### src/rtl/median3x3_stream.sv
// Streaming 3x3 median filter with internal line buffers and end-of-frame flush.
// One output pixel per input pixel; border pixels pass through or are zeroed.
module median3x3_stream #(
  parameter int DATA_W      = 8,
  parameter int IMG_W       = 64,
  parameter int IMG_H       = 64,
  parameter int BORDER_MODE = 0
) (
  input  logic              clk,
  input  logic              rst,
  input  logic              in_valid,
  output logic              in_ready,
  input  logic [DATA_W-1:0] in_data,
  output logic              out_valid,
  output logic [DATA_W-1:0] out_data,
  output logic              out_sof,
  output logic              out_eol
);

  localparam int CW = $clog2(IMG_W);
  localparam int RW = $clog2(IMG_H);
  localparam int NW = $clog2(IMG_W + 1);

  localparam logic [CW-1:0] LAST_COL = CW'(IMG_W - 1);
  localparam logic [RW-1:0] LAST_ROW = RW'(IMG_H - 1);
  localparam logic [NW-1:0] CNT_END  = NW'(IMG_W);

  localparam logic [1:0] S_FILL  = 2'd0;
  localparam logic [1:0] S_RUN   = 2'd1;
  localparam logic [1:0] S_FLUSH = 2'd2;

  typedef logic [DATA_W-1:0] pix_t;

  function automatic pix_t f_min(input pix_t a, input pix_t b);
    return (a < b) ? a : b;
  endfunction

  function automatic pix_t f_max(input pix_t a, input pix_t b);
    return (a < b) ? b : a;
  endfunction

  function automatic pix_t f_min3(input pix_t a, input pix_t b, input pix_t c);
    return f_min(f_min(a, b), c);
  endfunction

  function automatic pix_t f_max3(input pix_t a, input pix_t b, input pix_t c);
    return f_max(f_max(a, b), c);
  endfunction

  function automatic pix_t f_med3(input pix_t a, input pix_t b, input pix_t c);
    return f_max(f_min(a, b), f_min(f_max(a, b), c));
  endfunction

  logic [1:0]    r_state;
  logic          r_rdy;
  logic [NW-1:0] r_cnt;
  logic [CW-1:0] r_icol;
  logic [RW-1:0] r_irow;
  logic [CW-1:0] r_ocol;
  logic [RW-1:0] r_orow;

  logic r_req, r_req_sof, r_req_eol, r_req_bord;
  logic r_v1, r_sof1, r_eol1, r_bord1;
  logic r_v2, r_sof2, r_eol2, r_bord2;

  pix_t r_lb0 [IMG_W];
  pix_t r_lb1 [IMG_W];
  pix_t r_w   [3][3];
  pix_t r_mn  [3];
  pix_t r_md  [3];
  pix_t r_mx  [3];
  pix_t r_c1, r_c2;
  pix_t r_a, r_b, r_c;

  logic w_flush;
  logic w_step;
  logic w_emit;
  pix_t w_res;

  assign w_flush  = (r_state == S_FLUSH);
  assign in_ready = r_rdy & ~w_flush;
  assign w_step   = w_flush | (in_valid & in_ready);
  assign w_emit   = w_step & (r_state != S_FILL);

  always_ff @(posedge clk) begin
    if (!rst) begin
      r_state    <= S_FILL;
      r_rdy      <= 1'b0;
      r_cnt      <= '0;
      r_icol     <= '0;
      r_irow     <= '0;
      r_ocol     <= '0;
      r_orow     <= '0;
      r_req      <= 1'b0;
      r_req_sof  <= 1'b0;
      r_req_eol  <= 1'b0;
      r_req_bord <= 1'b0;
    end else begin
      r_rdy <= 1'b1;
      r_req <= w_emit;
      if (w_step) begin
        if (r_icol == LAST_COL) begin
          r_icol <= '0;
          if (!w_flush)
            r_irow <= (r_irow == LAST_ROW) ? '0 : r_irow + 1'b1;
        end else begin
          r_icol <= r_icol + 1'b1;
        end
      end
      unique case (r_state)
        S_FILL: begin
          if (w_step) begin
            if (r_cnt == CNT_END) begin
              r_state <= S_RUN;
              r_cnt   <= '0;
            end else begin
              r_cnt <= r_cnt + 1'b1;
            end
          end
        end
        S_RUN: begin
          if (w_step && r_icol == LAST_COL && r_irow == LAST_ROW)
            r_state <= S_FLUSH;
        end
        S_FLUSH: begin
          if (r_cnt == CNT_END) begin
            r_state <= S_FILL;
            r_cnt   <= '0;
            r_icol  <= '0;
          end else begin
            r_cnt <= r_cnt + 1'b1;
          end
        end
        default: r_state <= S_FILL;
      endcase
      // Tag each request with its raster position before advancing
      if (w_emit) begin
        r_req_sof  <= (r_orow == '0) && (r_ocol == '0);
        r_req_eol  <= (r_ocol == LAST_COL);
        r_req_bord <= (r_orow == '0) || (r_orow == LAST_ROW) ||
                      (r_ocol == '0) || (r_ocol == LAST_COL);
        if (r_ocol == LAST_COL) begin
          r_ocol <= '0;
          r_orow <= (r_orow == LAST_ROW) ? '0 : r_orow + 1'b1;
        end else begin
          r_ocol <= r_ocol + 1'b1;
        end
      end
    end
  end

  // Line buffers rotate one column per step; window column 2 is newest
  always_ff @(posedge clk) begin
    if (w_step) begin
      r_lb0[r_icol] <= r_lb1[r_icol];
      r_lb1[r_icol] <= in_data;
      for (int i = 0; i < 3; i++) begin
        r_w[i][0] <= r_w[i][1];
        r_w[i][1] <= r_w[i][2];
      end
      r_w[0][2] <= r_lb0[r_icol];
      r_w[1][2] <= r_lb1[r_icol];
      r_w[2][2] <= in_data;
    end
  end

  always_ff @(posedge clk) begin
    for (int j = 0; j < 3; j++) begin
      r_mn[j] <= f_min3(r_w[0][j], r_w[1][j], r_w[2][j]);
      r_md[j] <= f_med3(r_w[0][j], r_w[1][j], r_w[2][j]);
      r_mx[j] <= f_max3(r_w[0][j], r_w[1][j], r_w[2][j]);
    end
    r_c1 <= r_w[1][1];
    r_a  <= f_max3(r_mn[0], r_mn[1], r_mn[2]);
    r_b  <= f_med3(r_md[0], r_md[1], r_md[2]);
    r_c  <= f_min3(r_mx[0], r_mx[1], r_mx[2]);
    r_c2 <= r_c1;
  end

  assign w_res = r_bord2 ? ((BORDER_MODE != 0) ? '0 : r_c2)
                         : f_med3(r_a, r_b, r_c);

  always_ff @(posedge clk) begin
    if (!rst) begin
      r_v1      <= 1'b0;
      r_sof1    <= 1'b0;
      r_eol1    <= 1'b0;
      r_bord1   <= 1'b0;
      r_v2      <= 1'b0;
      r_sof2    <= 1'b0;
      r_eol2    <= 1'b0;
      r_bord2   <= 1'b0;
      out_valid <= 1'b0;
      out_sof   <= 1'b0;
      out_eol   <= 1'b0;
      out_data  <= '0;
    end else begin
      r_v1      <= r_req;
      r_sof1    <= r_req_sof;
      r_eol1    <= r_req_eol;
      r_bord1   <= r_req_bord;
      r_v2      <= r_v1;
      r_sof2    <= r_sof1;
      r_eol2    <= r_eol1;
      r_bord2   <= r_bord1;
      out_valid <= r_v2;
      out_sof   <= r_v2 & r_sof2;
      out_eol   <= r_v2 & r_eol2;
      if (r_v2)
        out_data <= w_res;
    end
  end

endmodule

### config.mk
export PLATFORM = asap7
export DESIGN_NAME = median3x3_stream
export DESIGN_NICKNAME = d
export VERILOG_FILES = /design/src/rtl/median3x3_stream.sv
export SDC_FILE = /design/constraint.sdc
export NUM_CORES = 2
export LEC_CHECK = 0
export BUFFER_PORTS_ARGS = -buffer_cell BUFx4_ASAP7_75t_R
export CAP_MARGIN = 25
export CORE_AREA = 1 1 39.2 39.4
export CORNER = TC
export CTS_CLUSTER_DIAMETER = 5
export DETAILED_ROUTE_END_ITERATION = 7
export DIE_AREA = 0 0 40.2 40.4
export HOLD_SLACK_MARGIN = 12.0
export PLACE_DENSITY = 0.86
export SLEW_MARGIN = 20
export SYNTH_ARGS = -nofsm -noshare
export SYNTH_HDL_FRONTEND = slang
export SYNTH_SLANG_ARGS = --single-unit
### constraint.sdc
# times in ps, capacitances in fF
create_clock -name clk -period 709 [get_ports clk]
set_input_delay 70.9 -clock clk [delete_from_list [all_inputs] [get_ports clk]]
set_output_delay 70.9 -clock clk [all_outputs]
set_load 5 [all_outputs]
==> summary.txt <==
Final Power: 7.609 mW
Combinational Power Share: 29.2%
skew final: 15.82 ps
Placed Instances: 7323
detailed-route DRC error count: 0
R2R cell count: 8
Crit Path Category: flop to flop
pre-CTS WS: 79.23 ps
DP HPWL: 12320 um
Yosys cell types: 52
Ys Warns: 5
sequential area share after synthesis: 39.81%
Max Root-Sink Buffers: 3
largest cells by area after synthesis: DFFHQNx1, NAND2x1, OA21x2, OA211x2, BUFx2
drt wl/cell: 2.673 um
Synth top cells by count: NAND2x1, DFFHQNx1, OA21x2, INVx1, BUFx2
TritonCTS Buffers: 139
Post-CTS Setup Repair Bufs: 0
fillers: 6711
footprint of the multi-input gates: 481.4 um^2
final period utilization: 92.99%
layout net count: 7125
Initial Utilization: 63.84%
layout cell share with drive strength beyond 1: 34.96%
Num Clock Sinks: 1265
FFs w/ async S/R, synth: 0%
Max FO, Critical Path: 79
max_cap viols: 0
setup TNS: 0 ps
fmax: 1517 MHz
PostCTS Resize Cnt: 0
top_reg_cell synth: DFFHQNx1
post-route ant nets: 0
detailed-route via count: 64828
worst-margin pin slew: 249.3 ps
slowest CP cell: DFFHQNx3
Static Leakage: 981.7 nW
worst skew pair latency: 126 ps
Port Buffers: 22
final core utilization: 67.29%
Final Hold Viols: 0
DIE WIDTH: 40.20 um
core box area: 0.001451 mm^2
GRT Residual Overflow: 0
critical-path cell list: BUFx10 > BUFx3 > OA211x2 > OR3x1 > AO33x2 > OR4x1 > BUFx6f > OA21x2
design internal power: 5.180 mW
gp weighted congestion: 0.6402
Mapped Cells: 7457
Hold Path End: r_lb1[3][6]
fin. max-slew vios: 0
area leader, netlist: DFFHQNx1
syn nets: 7468
Pwr Density: 7792 mW/mm^2
fin cells: 7582
RSZ-0062 raised after global routing: no
Largest stage delay, worst path: 112 ps
1st-iter DRT viols: 1867
top-area cell type share of the netlist area: 39.81%
sequential cell area: 369.0 um^2
P_sw: 2.428 mW
P&R area growth vs syn: 5.391%
hold path depth: 2
post-route cell area: 976.6 um^2
sequential share of power: 33.5%
Setup WS post-layout: 49.68 ps
CTS root buf: BUFx8
CTS tree: built
H-tree depth: 4
Max IR drop VDD: 9.136 mV
first-pass GRT wire length: 30700 um
largest net degree at the start of global routing: 122
critical path required time: 818 ps
Final min period: 659.3 ps
Post-Syn Area per Cell: 0.1243 um^2
slew margin rel.: 22.11%
I/O pin cnt: 23
Worst R2R Start: r_icol[0]
worst min path class: input port to flop
ANT cells: 0
Reg2Reg Setup Slack: 50 ps
outcome: completed
Hold Crit Start: in_data[6]
switching share of total power: 31.91%
register bit total from synthesis: 1265
Crit. End Element: flop
vias per inst: 8.550
CP arrival: 768 ps
Clk pwr share: 37.3%
die area: 0.001624 mm^2
routed wire length: 20270 um
hold_ws: 26.33 ps
FP Rows: 141
worst r2r dst: r_lb0[38][1]
Die Y-Extent: 40.40 um
number of global-route vias before repair: 57004
area post-placement: 905.5 um^2
Worst-path clk slew: 15 ps
post-synthesis cell area: 926.6 um^2
Setup violations, final: 0
Worst setup SP type: flop
most numerous cell in the Yosys netlist: NAND2x1
drt first pass iters: 5
GRT Overall Usage: 14.59%
[layout make-up]
cell class / instances / share of cell area (%)
multi-input combinational: 4901 / 49.30
clock buffer: 182 / 5.670
inverter: 650 / 2.940
sequential: 1265 / 37.78
tap: 353 / 1.054
timing repair buffer: 157 / 1.668
clock inverter: 74 / 1.586
[how the worst max path moves through the flow]
stage / from / to / cells past startpoint
final: r_icol[0] / r_lb0[38][1] / 8
after global routing: r_w[0][40] / r_md[0][6] / 15
after CTS: r_w[0][39] / r_md[0][13] / 15
after detailed placement: r_w[0][39] / r_md[0][13] / 15
after global placement: r_w[0][39] / r_md[0][14] / 15
after floorplan: r_a[7] / out_data[5] / 16
[sequential cells by signal, summed over array words and instances (netlist names), 6 cells and up]
signal	cells
r_irow	6
r_orow	6
r_icol	6
r_mx	24
r_lb0	512
r_md	24
r_c	8
r_cnt	7
r_lb1	512
r_ocol	6
r_mn	24
r_c2	8
out_data	8
r_a	8
r_b	8
r_w	72
r_c1	8
[cell families after synthesis]
logic type / Yosys count / synth area share (%)
fa+ha+maj: 28 / 0.3965
buf+inv: 1291 / 8.234
flops: 1265 / 39.81
xor+xnor: 42 / 0.7269
compound gates: 2401 / 27.69
simple gates: 2430 / 23.15
[what timing repair did]
action                                 CTS  global route
endpoints found under the hold margin   37             0
hold buffers                             3             0
setup endpoints to repair                0             0
[power groups by stage]
stage / sequential [mW] / clock (mW) / combinational, mW
2_1_floorplan: 2.55 / 0 / 2.07
3_3_place_gp: 2.60 / 0 / 2.16
3_5_place_dp: 2.60 / 0 / 2.19
4_1_cts: 2.55 / 2.84 / 2.20
5_1_grt: 2.55 / 2.91 / 2.30
6_report: 2.55 / 2.84 / 2.22
[cells in the final DEF, fill, tap and decap left out, drive strengths merged, types with 31 or more instances in the layout]
| cell | Yosys | final |
|---|---|---|
| AO33 | 31 | 31 |
| OA211 | 519 | 519 |
| AND2 | 208 | 208 |
| OR2 | 81 | 81 |
| DFFHQN | 1265 | 1265 |
| NOR2 | 92 | 92 |
| NAND2 | 1470 | 1470 |
| INV | 650 | 696 |
| BUF | 641 | 339 |
| AOI21 | 45 | 45 |
| AO21 | 488 | 488 |
| OA21 | 1134 | 1134 |
| OR3 | 318 | 318 |
| OAI21 | 42 | 42 |
| AND3 | 197 | 197 |
[critical path, delay by kind of cell (launching register included)]
family	cells	cell delay (ps)
buffers and inverters	3	175
flip-flops	1	112
AO/OA/AOI/OAI	3	156
AND/OR/NAND/NOR	2	81
[layer usage]
layer / up-vias / part of all wire, % / global-route usage (%) / wire length, um
M5: 16 / 3.0 / 3.391 / 611
M7: - / 0.14 / 0.1816 / 29
M3: 4702 / 50 / 30.72 / 10120
M1: 24412 / - / - / -
M2: 35256 / 34 / 33.37 / 6795
M6: 6 / 0.084 / 0 / 17
M4: 436 / 13 / 3.429 / 2697
(Power assumes the default switching activity.)
